--- src/rtl/wmem_pkg.sv ---
// wmem_pkg: shared types for the buffered store path.
//   SZ_B/SZ_H/SZ_W/SZ_D : req_size encodings (byte, half, word, double)
//   state_e             : beat sequencer states (BEAT0, BEAT1)
//   store_entry_t       : one queued store {addr, data, size}, sized for the
//                         widest supported XLEN; narrower builds zero-extend.
package wmem_pkg;

  localparam int unsigned XLEN_MAX = 64;

  localparam logic [1:0] SZ_B = 2'b00;
  localparam logic [1:0] SZ_H = 2'b01;
  localparam logic [1:0] SZ_W = 2'b10;
  localparam logic [1:0] SZ_D = 2'b11;

  typedef enum logic {
    BEAT0,
    BEAT1
  } state_e;

  typedef struct packed {
    logic [XLEN_MAX-1:0] addr;
    logic [XLEN_MAX-1:0] data;
    logic [1:0]          size;
  } store_entry_t;

endpackage

--- src/rtl/store_fifo.sv ---
// store_fifo: generic DEPTH-entry synchronous FIFO.
//   clk, rst_n : clock, asynchronous active-low reset (empties the FIFO)
//   push/wdata : write request; ignored while full (no same-cycle bypass)
//   pop/rdata  : rdata shows the head entry; pop ignored while empty
//   full/empty : occupancy flags, derived from the registered count
module store_fifo #(
  parameter int unsigned WIDTH = 8,
  parameter int unsigned DEPTH = 4
) (
  input  logic             clk,
  input  logic             rst_n,
  input  logic             push,
  input  logic [WIDTH-1:0] wdata,
  output logic             full,
  input  logic             pop,
  output logic [WIDTH-1:0] rdata,
  output logic             empty
);

  localparam int unsigned AW = (DEPTH > 1) ? $clog2(DEPTH) : 1;

  logic [WIDTH-1:0] mem [DEPTH];
  logic [AW-1:0]    wptr;
  logic [AW-1:0]    rptr;
  logic [AW:0]      count;
  logic             do_push;
  logic             do_pop;

  assign full    = (count == (AW+1)'(DEPTH));
  assign empty   = (count == '0);
  assign do_push = push && !full;
  assign do_pop  = pop && !empty;
  assign rdata   = mem[rptr];

  always_ff @(posedge clk or negedge rst_n) begin
    if (!rst_n) begin
      wptr  <= '0;
      rptr  <= '0;
      count <= '0;
    end else begin
      if (do_push) wptr <= wptr + 1'b1;
      if (do_pop)  rptr <= rptr + 1'b1;
      case ({do_push, do_pop})
        2'b10:   count <= count + 1'b1;
        2'b01:   count <= count - 1'b1;
        default: count <= count;
      endcase
    end
  end

  always_ff @(posedge clk) begin
    if (do_push) mem[wptr] <= wdata;
  end

endmodule

--- src/rtl/wmem_store_unit.sv ---
// wmem_store_unit: buffered store path from the execute/memory stage to the
// data-memory write port. Stores are queued in a DEPTH-entry FIFO and turned
// into NB-aligned bus beats (NB = XLEN/8) with byte strobes.
//   clk, rst_n                 : clock, asynchronous active-low reset
//   req_valid/req_ready        : store request handshake
//   req_addr/req_data/req_size : byte address, right-justified data, size
//   bus_valid/bus_ready        : write beat handshake
//   bus_addr/bus_wdata/bus_wstrb : aligned beat address, lane data, strobes
//   busy                       : FIFO non-empty
//   misalign_err               : pulse when a crossing store is dropped
// Macro WMEM_MISALIGNED_SPLIT_EN: when defined, stores crossing a bus word
// are split into two beats; otherwise they are dropped with misalign_err.
module wmem_store_unit
  import wmem_pkg::*;
#(
  parameter int unsigned XLEN  = 32,
  parameter int unsigned DEPTH = 4
) (
  input  logic              clk,
  input  logic              rst_n,
  input  logic              req_valid,
  output logic              req_ready,
  input  logic [XLEN-1:0]   req_addr,
  input  logic [XLEN-1:0]   req_data,
  input  logic [1:0]        req_size,
  output logic              bus_valid,
  input  logic              bus_ready,
  output logic [XLEN-1:0]   bus_addr,
  output logic [XLEN-1:0]   bus_wdata,
  output logic [XLEN/8-1:0] bus_wstrb,
  output logic              busy,
  output logic              misalign_err
);

  localparam int unsigned NB   = XLEN / 8;
  localparam int unsigned OFFW = $clog2(NB);

  store_entry_t in_entry;
  store_entry_t head;
  logic         full;
  logic         empty;
  logic         pop;

  always_comb begin
    in_entry      = '0;
    in_entry.addr = XLEN_MAX'(req_addr);
    in_entry.data = XLEN_MAX'(req_data);
    in_entry.size = req_size;
  end

  store_fifo #(
    .WIDTH($bits(store_entry_t)),
    .DEPTH(DEPTH)
  ) u_fifo (
    .clk   (clk),
    .rst_n (rst_n),
    .push  (req_valid),
    .wdata (in_entry),
    .full  (full),
    .pop   (pop),
    .rdata (head),
    .empty (empty)
  );

  assign req_ready = !full;
  assign busy      = !empty;

  // Head-entry alignment: build a two-word view so a crossing store's
  // spill into the next bus word falls out of the same shift.
  logic [XLEN-1:0]   h_addr;
  logic [XLEN-1:0]   h_data;
  logic [OFFW-1:0]   off;
  logic [1:0]        size_eff;
  logic [2*NB-1:0]   base;
  logic [2*NB-1:0]   mask;
  logic [2*XLEN-1:0] shifted;
  logic [2*XLEN-1:0] lane_data;
  logic [XLEN-1:0]   beat0_addr;
  logic [XLEN-1:0]   beat1_addr;
  logic              need1;
  logic              beat1_sel;
  logic              unused_head;

  assign h_addr      = head.addr[XLEN-1:0];
  assign h_data      = head.data[XLEN-1:0];
  assign unused_head = ^{head.addr, head.data};
  assign off         = h_addr[OFFW-1:0];
  assign size_eff    = (XLEN == 32 && head.size == SZ_D) ? SZ_W : head.size;
  assign beat0_addr  = {h_addr[XLEN-1:OFFW], {OFFW{1'b0}}};
  assign beat1_addr  = beat0_addr + XLEN'(NB);

  always_comb begin
    base = '0;
    case (size_eff)
      SZ_B:    base[0:0] = '1;
      SZ_H:    base[1:0] = '1;
      SZ_W:    base[3:0] = '1;
      default: base[7:0] = '1;
    endcase
    mask    = base << off;
    shifted = {{XLEN{1'b0}}, h_data} << {off, 3'b000};
    // Zero lanes outside the store so stray upper data bits never leak.
    for (int unsigned i = 0; i < 2*NB; i++) begin
      lane_data[8*i +: 8] = shifted[8*i +: 8] & {8{mask[i]}};
    end
  end

  assign need1 = |mask[2*NB-1:NB];

`ifdef WMEM_MISALIGNED_SPLIT_EN
  state_e state;

  assign beat1_sel    = (state == BEAT1);
  assign bus_valid    = beat1_sel || !empty;
  assign pop          = bus_valid && bus_ready && (beat1_sel || !need1);
  assign misalign_err = 1'b0;

  always_ff @(posedge clk or negedge rst_n) begin
    if (!rst_n) begin
      state <= BEAT0;
    end else begin
      case (state)
        BEAT0:   if (bus_valid && bus_ready && need1) state <= BEAT1;
        BEAT1:   if (bus_ready) state <= BEAT0;
        default: state <= BEAT0;
      endcase
    end
  end
`else
  // Crossing stores are discarded the cycle they reach the head.
  assign beat1_sel    = 1'b0;
  assign bus_valid    = !empty && !need1;
  assign misalign_err = !empty && need1;
  assign pop          = (bus_valid && bus_ready) || misalign_err;
`endif

  always_comb begin
    bus_addr  = '0;
    bus_wdata = '0;
    bus_wstrb = '0;
    if (bus_valid) begin
      if (beat1_sel) begin
        bus_addr  = beat1_addr;
        bus_wdata = lane_data[2*XLEN-1:XLEN];
        bus_wstrb = mask[2*NB-1:NB];
      end else begin
        bus_addr  = beat0_addr;
        bus_wdata = lane_data[XLEN-1:0];
        bus_wstrb = mask[NB-1:0];
      end
    end
  end

endmodule

--- config.mk ---
export PLATFORM = asap7
export DESIGN_NAME = wmem_store_unit
export DESIGN_NICKNAME = d
export VERILOG_FILES = /design/src/rtl/wmem_pkg.sv /design/src/rtl/store_fifo.sv /design/src/rtl/wmem_store_unit.sv
export SDC_FILE = /design/constraint.sdc
export NUM_CORES = 1
export LEC_CHECK = 0
export BUFFER_PORTS_ARGS = -buffer_cell BUFx2_ASAP7_75t_R
export CAP_MARGIN = 40
export CORE_MARGIN = 2
export CORE_UTILIZATION = 61
export CORNER = WC
export CTS_BUF_LIST = BUFx4_ASAP7_75t_R
export CTS_CLUSTER_SIZE = 12
export DETAILED_ROUTE_END_ITERATION = 8
export MAX_ROUTING_LAYER = M5
export PLACE_DENSITY = 0.83
export SETUP_SLACK_MARGIN = 30.0
export SLEW_MARGIN = 20
export SYNTH_ARGS = -nofsm -noshare
export SYNTH_HDL_FRONTEND = slang
export SYNTH_SLANG_ARGS = --single-unit
--- constraint.sdc ---
# times in ps, capacitances in fF
create_clock -name clk -period 590 [get_ports clk]
set_clock_uncertainty 20 [all_clocks]
set_input_delay 29.5 -clock clk [delete_from_list [all_inputs] [get_ports clk]]
set_output_delay 29.5 -clock clk [all_outputs]
set_load 5 [all_outputs]
Yosys cells after proc, flatten, opt, wreduce, memory -nomap -nowiden. Memory sizes are Yosys's and may differ from the RTL's. Cells that the tools add are included.

Bits in registers: 7. RAM bits: 264. Input port bits: 70. Output and inout bits: 72. Word-level logic and storage cells: 45. Memories kept: 1.

Add/sub/neg operators: 4. Equality and inequality tests: 6. Shift-type cells: 2. Mux-type cells: 10. Bitwise operators: 4. Reductions and logical operators: 15.

Memory list: u_fifo.mem (words 4, bits a word 66, rd ports 1, clocked after memory_dff 0, write ports 1, line store_fifo.sv:22) `logic [WIDTH-1:0] mem [DEPTH];`.

Operators with widths (count): $mux W32 (2); $and A8 B8 Y8 (4); $shl A32 B5 Y32 (1); $mux W4 (2); $shl A8 B2 Y8 (1); $eq A2 B2 Y1 const B (3); $pmux W3 S2 (1); $logic_and A1 B1 Y1 (5); $add A2 B1 Y2 const B (2); $eq A2 B1 Y1 const B (2); $mux W2 (2); $reduce_or A4 Y1 (1); $add A3 B1 Y3 const B (1); $eq A3 B3 Y1 const B (1); $logic_not A1 Y1 (3); $logic_not A3 Y1 (1); $mux W1 (3); $reduce_or A3 Y1 (1); $sub A3 B1 Y3 const B (1); $logic_not A2 Y1 (1); $reduce_bool A2 Y1 (1); $reduce_or A2 Y1 (1); $logic_or A1 B1 Y1 (1).

Depth between registers and ports, before layout. Gate-level depths: netlist of run 1. An unclocked memory read counts as a cell.

Depth in word-level cells: 15. Mapped depth: 10. Gate-level depth less buffers: 7.

Hierarchy. A second synthesis of run 1 with hierarchy kept.

Cells, all modules: 2910. Area, all modules: 362.780 µm².

Modules (own cells, without submodules): store_fifo (instances 1, cells an instance 2736, area each 346.450 µm²); wmem_store_unit (instances 1, cells an instance 174, area each 16.330 µm²).

Worst setup path after synthesis of run 1. OpenSTA, ideal clock, no wires.

Kind: register to output. From: register u_fifo.rptr[0]. To: output port bus_wdata[16]. Data arrival time: 480.6 ps. Required time: 540.5 ps. Path slack: 59.9 ps. Stages on the path, launching flop included: 10. Path through: DFFASRHQNx1 -> INVx2 -> BUFx4f -> AO211x2 -> AND2x4 -> BUFx4f -> NAND2x1 -> AO21x1 -> AOI21x1 -> AND2x2.

Word-level cells in the longest chain between the ends: 11.

RTL lines: from (decl) (line store_fifo.sv:24) `logic [AW-1:0] rptr;`; from (signal assigned) (line store_fifo.sv:42) `if (do_pop) rptr <= rptr + 1'b1;`; $mem_v2 Z4 W66 *; $eq A2 B2 Y1 (line wmem_store_unit.sv:88) `assign size_eff = (XLEN == 32 && head.size == SZ_D) ? SZ_W : head.size;`; $mux W2 (line wmem_store_unit.sv:88); $eq A2 B2 Y1, or another cell as far along (line wmem_store_unit.sv:94) `case (size_eff)`; $reduce_or A3 Y1 (no line) or $reduce_or A2 Y1 (tied branches); $mux W4 or $mux W2 (tied branches) (line wmem_store_unit.sv:94); $shl A8 B2 Y8 (line wmem_store_unit.sv:100) `mask = base << off;`; $reduce_or A4 Y1 (line wmem_store_unit.sv:108) `assign need1 = |mask[2*NB-1:NB];`; $logic_not A1 Y1 (line wmem_store_unit.sv:132) `assign bus_valid = !empty && !need1;`; $logic_and A1 B1 Y1 (line wmem_store_unit.sv:132); $mux W32 * (line wmem_store_unit.sv:141) `if (bus_valid) begin`; to (decl) (line wmem_store_unit.sv:29) `output logic [XLEN-1:0] bus_wdata,`.

Mark *: on every way between the ends. The rest lies on a longest branch, timed or not.

Worst setup path in the final report of run 1.
From: register u_fifo.rptr[0]. To: output port bus_addr[12].

Word-level cells in the longest chain between the ends: 11.

RTL lines: $mem_v2 Z4 W66 *; $eq A2 B2 Y1 (line wmem_store_unit.sv:88); $mux W2 (line wmem_store_unit.sv:88); $eq A2 B2 Y1, or another cell as far along (line wmem_store_unit.sv:94); $reduce_or A3 Y1 (no line) or $reduce_or A2 Y1 (tied branches); $mux W4 or $mux W2 (tied branches) (line wmem_store_unit.sv:94); $shl A8 B2 Y8 (line wmem_store_unit.sv:100); $reduce_or A4 Y1 (line wmem_store_unit.sv:108); $logic_not A1 Y1 (line wmem_store_unit.sv:132); $logic_and A1 B1 Y1 (line wmem_store_unit.sv:132); $mux W32 * (line wmem_store_unit.sv:141); to (decl) (line wmem_store_unit.sv:28) `output logic [XLEN-1:0] bus_addr,`.

Marked as above.

==> results of run 1 <==
==> registers in the layout (all words and copies together) (netlist names) <==
name          flops
u_fifo.wptr       2
u_fifo.rptr       2
u_fifo.count      3
u_fifo.mem      264
==> cell usage after synthesis (6+ instances only) <==
library cell and count:
OA21x2 42, INVx1 120, BUFx2 87, AND3x1 8, DFFASRHQNx1 7, OR2x2 26, OAI21x1 18, BUFx3 23
NAND2x1 132, AO32x1 9, AND2x2 42, XNOR2x2 6, OR3x1 10, OA211x2 120, DFFHQNx1 264, NOR2x1 274
AO21x1 292
==> stage by stage <==
step | setup TNS, ps | area [um^2] | utilization, %
after floorplan | 0 | 189 | -
after global placement | 0 | 197 | 65.3
after detailed placement | 0 | 197 | 65.3
after CTS | -5386 | 237 | 78.5
after global routing | -7113 | 238 | 78.7
final | -5382 | 238 | 78.7
==> logic make-up after synthesis <==
family / after synthesis / share of synthesized area (%)
simple gates: 503 / 23.6
xor+xnor: 7 / 0.604
flops: 271 / 42.3
other cells: 2 / 0.0465
buf+inv: 239 / 7.75
compound gates: 490 / 25.7
==> cell type report <==
cell class	instances	area, um^2	share of cell area, %
clock inverters	14	0.831	0.349
flip-flops and latches	271	79.6	33.5
well taps	128	3.73	1.57
multi-input cells	1002	94.7	39.8
clock buffers	66	6.74	2.83
repair buffers	538	46.6	19.6
inverters	122	5.38	2.26
tie cells	9	0.394	0.165
==> timing repair <==
item	4_1_cts	5_1_grt
pin swaps	14	4
resized for setup	222	18
endpoints found under the setup margin	68	71
cloned	6	0
setup buffers	10	2
endpoints found under the hold margin	278	0
hold buffers	344	0
==> critical path: cells and delay by family (launching register included) <==
family | cells | cell delay [ps]
buffers and inverters | 4 | 149
DFF | 1 | 96
and+or+nand+nor | 4 | 131
AOI/OAI and AO/OA | 3 | 114
==> worst min-delay path by stage <==
stage	slack, ps	end	start	cells after the start
2_1_floorplan	-19	u_fifo.count[0]	rst_n	0
3_3_place_gp	11	u_fifo.count[0]	rst_n	1
3_5_place_dp	12	u_fifo.count[0]	rst_n	1
4_1_cts	4	u_fifo.mem[3][57]	req_addr[23]	6
5_1_grt	2	u_fifo.mem[3][2]	req_data[0]	6
6_report	12	u_fifo.mem[1][2]	req_data[0]	6
==> metal layers <==
metal,GRT usage (%),vias to the layer above
M7,-,-
M1,-,5940
M5,2.58,0
M3,23.4,984
M6,-,0
M2,24.9,7928
M4,3.12,128
==> impl_metrics.ini, run 1 <==
[logic_synthesis]
yosys_register_bits = 271
synth_cell_types = 34
ys_seq_area_share_pct = 42.3
ys_top_cells_by_area = DFFHQNx1 (41%), AO21x1 (14%), NOR2x1 (13%)
yosysWarnings = 1
synthesis.instances = 1512
synth_area_um2 = 188
syn_area_per_cell_um2 = 0.125
ys_async_sr_fraction_pct = 2.58
synth_ff_type = DFFHQNx1
yosys.area.top_type_share_pct = 40.9
synth_top_area_cell = DFFHQNx1

[finish]
diodes = 0
final_cell_mix = BUFx2 (434), AO21x1 (291), NOR2x1 (273)
final_cells = 2150
layout-drive-gt1-share_pct = 43.3
syn_to_final_growth_pct = 26.4
fill_cells = 1402
nets = 2062
final_common_cell = BUFx2

[timing]
worst_pin_slew_ps = 240
hold_ws_ps = 12.0
relSlewSlack_pct = 24.9
finalCritPeriodShare_pct = 116
fmax_mhz = 1460
finalMaxSlewViolations = 0
final-hold-violation-count = 0
fin_ws_ps = -96.2
period_minus_slack_ps = 686
rsz0062_at_grt = yes
finalSetupViolCount = 68

[drt]
dr_wl_m4_um = 507
num_vias = 15000
highest_layer = M5
wl_per_cell_um = 2.04
routed_via_density = 6.97
drt_iter0_markers = 340
drc = 0
route.m3.wl_mm = 2.16
wirelength_m2_mm = 1.56
drtAntennaViolNets = 0
routed_wl_mm = 4.38
drt_first_pass_iters = 4

[die]
io_pins = 142
rows = 64
core-area_um2 = 302
die_w_um = 21.6
die_area_um2 = 465
die_h_um = 21.6
start_util_pct = 62.3

[worst_setup_path]
worst-r2r-cell-count = 8
path_max_fanout = 7
worst-r2r-setup-slack_ps = 40
end_kind = output port
cp_common_cell = BUFx6f
r2r-start = u_fifo.count[1]
slowest_delay_ps = 96
startpoint = u_fifo.rptr[0]
arrival_ps = 637
path_class = register to output port
startpoint_type = register
crit_chain = BUFx3 > BUFx6f > NAND2x1 > OA211x2 > NOR2x2 > OA21x2 > OR2x2 > AND3x4 > BUFx6f > OA21x2 > BUFx6f
crit_path_end = bus_addr[12]
worst_path_max_delay_cell = DFFASRHQNx1
worstPathRequired_ps = 541
reg2reg_to = u_fifo.mem[1][23]

[outcome]
violations = negative setup slack
outcome = finished with violations

[clocking]
clk_latency_ps = 140
htreeDepth = 2
cts_tree = built
cts_buffer_depth = 3
cts_buffers = 48
clk_pin_slew_ps = 28
cts_sinks = 271
clockRootBuffer = BUFx4

[placement]
place_inst = 1708
place_ws_ps = 27.7
port_buffers = 139
dpl.hpwl_mm = 2.53
place.gp.congestion = 0.635

[global_route]
grt_max_degree = 102
grt_pass1_vias = 13900
grt_usage_pct = 14.5
globalRouteOverflowTotal = 0
grt_pass1_wl_mm = 6.90

[hold_path]
min_path_type = input pin to register

[flow_run]
drv_cap = 0
Power of run 1 is left out: the tool's default activity adds up to more than one toggle a clock period on the data nets, which glitch-free logic cannot reach.
==> inputs of run 2 (changes only) <==
SKIP_LAST_GASP = 1   (was default)
==> impl_metrics.ini, run 2 (same netlist as run 1, synthesis figures left out) <==
[flow_run]
drv_cap = 0

[clocking]
cts_buffers = 48
clockRootBuffer = BUFx4
htreeDepth = 2
clk_pin_slew_ps = 29
clk_latency_ps = 139
cts_buffer_depth = 3
cts_tree = built
cts_sinks = 271

[worst_setup_path]
startpoint_type = register
worst_path_max_delay_cell = DFFASRHQNx1
arrival_ps = 641
cp_common_cell = BUFx6f
path_max_fanout = 7
cp_num_buf_inv = 4
path_class = register to output port
worstPathRequired_ps = 541
path_delay_family = simple AND/OR/NAND/NOR gates
end_kind = output port
crit_chain = BUFx3 > BUFx6f > NAND2x1 > OA211x2 > OR2x6 > NAND2x2 > AND3x4 > BUFx6f > OA21x2 > BUFx6f
slowest_delay_ps = 91

[die]
io_pins = 142
start_util_pct = 62.3
core-area_um2 = 302
rows = 64
die_area_um2 = 465
die_h_um = 21.6
die_w_um = 21.6

[timing]
rsz0062_at_grt = yes
finalMaxSlewViolations = 0
fin_ws_ps = -101
worst_pin_slew_ps = 221
period_minus_slack_ps = 691
final-hold-violation-count = 0
finalSetupViolCount = 68
fmax_mhz = 1450
finalCritPeriodShare_pct = 117
relSlewSlack_pct = 30.8

[placement]
dpl.hpwl_mm = 2.53
port_buffers = 139
place.gp.congestion = 0.635

[finish]
final_util_pct = 78.3
diodes = 0
seq_area_um2 = 79.6
final_cell_mix = BUFx2 (454), AO21x1 (291), NOR2x1 (273)
syn_to_final_growth_pct = 25.7
largest_reg_flops = 264
nets = 2063
reg.largest.list = u_fifo.mem x264, u_fifo.count x3
multi_input_area_um2 = 94.8
regMostFlops = u_fifo.mem
final_common_cell = BUFx2
fill_cells = 1460
layout-drive-gt1-share_pct = 43.3

[drt]
drc = 0
drt_iter0_markers = 319
routed_wl_mm = 4.32
routed_via_density = 6.86
num_vias = 14800
drt_first_pass_iters = 4
wl_per_cell_um = 2.01
drtAntennaViolNets = 0

[global_route]
globalRouteOverflowTotal = 0
grt_max_degree = 102
grt_pass1_vias = 13800
grt_pass1_wl_mm = 6.78
grt_usage_pct = 14.2

[outcome]
outcome = finished with violations
violations = negative setup slack

[hold_path]
min_path_type = input pin to register
## run 2: cell types whose count changed in the layout (fill, tap and decap cells not counted), sizes merged
cell  before  now
BUF      604  605
## run 2: area by class of cell
type,count,share of cell area (%)
multi-input combinational,1002,40.0
sequential,271,33.6
timing repair buffer,539,19.1
clock buffer,66,2.85
inverter,122,2.27
tap,128,1.58
clock inverter,14,0.351
tie,9,0.166
## run 2: final timing paths
check                              endpoint       startpoint  slack, ps  cells after the start
max                            bus_addr[19]   u_fifo.rptr[0]       -101                     10
min in group asynchronous   u_fifo.count[0]            rst_n         27                      8
min                        u_fifo.mem[1][2]      req_data[0]         12                      6
max in group asynchronous    u_fifo.wptr[1]            rst_n        493                      8
max reg2reg                 u_fifo.count[2]   u_fifo.rptr[0]         37                     11
min reg2reg                 u_fifo.count[1]  u_fifo.count[1]         82                      1
## run 2: layer usage
layer | share of wire (%) | vias to the layer above | track usage (%) | wire length, um
M7 | 0 | - | - | 0
M6 | 0 | 0 | - | 0
M3 | 49 | 897 | 22.8 | 2130
M5 | 3.3 | 0 | 2.48 | 144
M1 | - | 5942 | - | -
M4 | 11 | 130 | 3.24 | 495
M2 | 36 | 7792 | 24.4 | 1560
## run 2: through the flow
stage	hold slack, ps	TNS [ps]	instance area (um^2)	std cells	worst slack, ps
2_1_floorplan	-18.7	0	189	1519	59.9
3_3_place_gp	11.1	0	197	1708	32.5
3_5_place_dp	11.7	0	197	1708	27.7
4_1_cts	3.62	-5701	235	2148	-98.3
5_1_grt	2.41	-7411	237	2151	-123
6_report	12.5	-5716	237	2151	-101
## run 2: timing repair
action	CTS	global route
hold buffers	344	0
setup buffers	10	3
gates cloned	6	0
resized for setup	131	47
pin swaps	14	7
endpoints found under the hold margin	278	0
setup endpoints to repair	68	72
## run 2: tightest hold or removal path: cells and delay by family
family	cells	cell delay [ps]
compound gates	1	32
buf+inv	5	132
Power of run 2 is left out for the same reason.
==> inputs of run 3 (changes only) <==
CTS_CLUSTER_DIAMETER = 40   (was default)
SKIP_CTS_REPAIR_TIMING = 1   (was default)
SLEW_MARGIN = default   (was 20)
==> impl_metrics.ini, run 3 (same netlist as run 1, synthesis figures left out) <==
[clocking]
cts_buffers = 26
clk_pin_slew_ps = 39
clk_latency_ps = 146
cts_sinks = 271
cts_tree = built
cts_buffer_depth = 3
clockRootBuffer = BUFx4
htreeDepth = 1

[finish]
nets = 2042
syn_to_final_growth_pct = 22.1
diodes = 0
reg.largest.list = u_fifo.mem x264, u_fifo.count x3
regMostFlops = u_fifo.mem
largest_reg_flops = 264
final_util_pct = 76.0
final_cell_mix = BUFx2 (455), AO21x1 (291), NOR2x1 (274)
layout-drive-gt1-share_pct = 41.7
final_common_cell = BUFx2
multi_input_area_um2 = 94.5
seq_area_um2 = 79.6
fill_cells = 1496

[timing]
period_minus_slack_ps = 712
rsz0062_at_grt = yes
fmax_mhz = 1400
finalSetupViolCount = 68
fin_ws_ps = -122
final-hold-violation-count = 0
finalCritPeriodShare_pct = 121
setup_tns_ps = -7396
worst_pin_slew_ps = 234
relSlewSlack_pct = 26.8
finalMaxSlewViolations = 0

[worst_setup_path]
crit_chain = BUFx6f > AND2x2 > AO211x2 > AND2x4 > OA21x2 > OR2x2 > AND3x4 > BUFx12f > OA21x2 > BUFx3
worst_path_max_delay_cell = DFFASRHQNx1
slowest_delay_ps = 111
path_max_fanout = 12
arrival_ps = 663
worst-r2r-setup-slack_ps = 3
crit_path_end = bus_addr[30]
r2r-start = u_fifo.rptr[0]
worstPathRequired_ps = 541
end_kind = output port
cp_common_cell = OA21x2
reg2reg_to = u_fifo.count[1]
startpoint = u_fifo.rptr[0]
path_class = register to output port
worst-r2r-cell-count = 11
startpoint_type = register

[drt]
routed_via_density = 6.93
dr_wl_m4_um = 476
wirelength_m2_mm = 1.54
drc = 0
wl_per_cell_um = 1.99
drt_first_pass_iters = 4
num_vias = 14600
drtAntennaViolNets = 0
drt_iter0_markers = 389
routed_wl_mm = 4.19
route.m3.wl_mm = 2.05

[die]
rows = 64
start_util_pct = 62.3
io_pins = 142
die_area_um2 = 465
die_h_um = 21.6
core-area_um2 = 302
die_w_um = 21.6

[flow_run]
drv_cap = 0

[placement]
port_buffers = 139
place.gp.congestion = 0.635
dpl.hpwl_mm = 2.53

[global_route]
globalRouteOverflowTotal = 0
grt_pass1_wl_mm = 5.72
grt_max_degree = 102
grt_pass1_vias = 11400
grt_usage_pct = 12.0

[outcome]
outcome = finished with violations
violations = negative setup slack

[hold_path]
min_path_type = input pin to register
hold_path.startpoint = req_size[0]
## run 3: layout make-up
class / count / share of cell area [%]
inverters: 122 / 2.33
clock buffers: 28 / 1.24
flip-flops and latches: 271 / 34.6
repair buffers: 540 / 18.8
multi-input cells: 1002 / 41.1
tie cells: 9 / 0.171
clock inverters: 2 / 0.0698
well taps: 128 / 1.62
## run 3: stage by stage
step / area (um^2) / instances / worst slack (ps) / hold slack (ps)
floorplan: 189 / 1519 / 59.9 / -18.7
global placement: 197 / 1708 / 32.5 / 11.1
detailed placement: 197 / 1708 / 27.7 / 11.7
CTS: 200 / 1738 / -137 / -149
global route: 230 / 2102 / -138 / -0.0112
finish: 230 / 2102 / -122 / 5.58
## run 3: critical path, delay by kind of cell, from the launching register on
kind,cells,cell delay (ps)
buffers and inverters,3,117
DFF,1,111
and+or+nand+nor,4,165
AOI/OAI and AO/OA,3,112
## run 3: metal layers
| layer | up-vias | track usage (%) | share of wire (%) |
|---|---|---|---|
| M2 | 7672 | 21.6 | 37 |
| M5 | 0 | 2.66 | 2.9 |
| M6 | 0 | - | 0 |
| M4 | 104 | 3.11 | 11 |
| M1 | 5872 | - | - |
| M3 | 926 | 17.7 | 49 |
| M7 | - | - | 0 |
## run 3: worst min path at each step
stage                       end  slack, ps  depth (start not counted)
6_report       u_fifo.mem[1][0]          6                          6
5_1_grt        u_fifo.mem[1][9]      -0.01                          6
4_1_cts         u_fifo.count[0]       -149                          1
3_5_place_dp    u_fifo.count[0]         12                          1
3_3_place_gp    u_fifo.count[0]         11                          1
2_1_floorplan   u_fifo.count[0]        -19                          0
Power of run 3 is left out for the same reason.
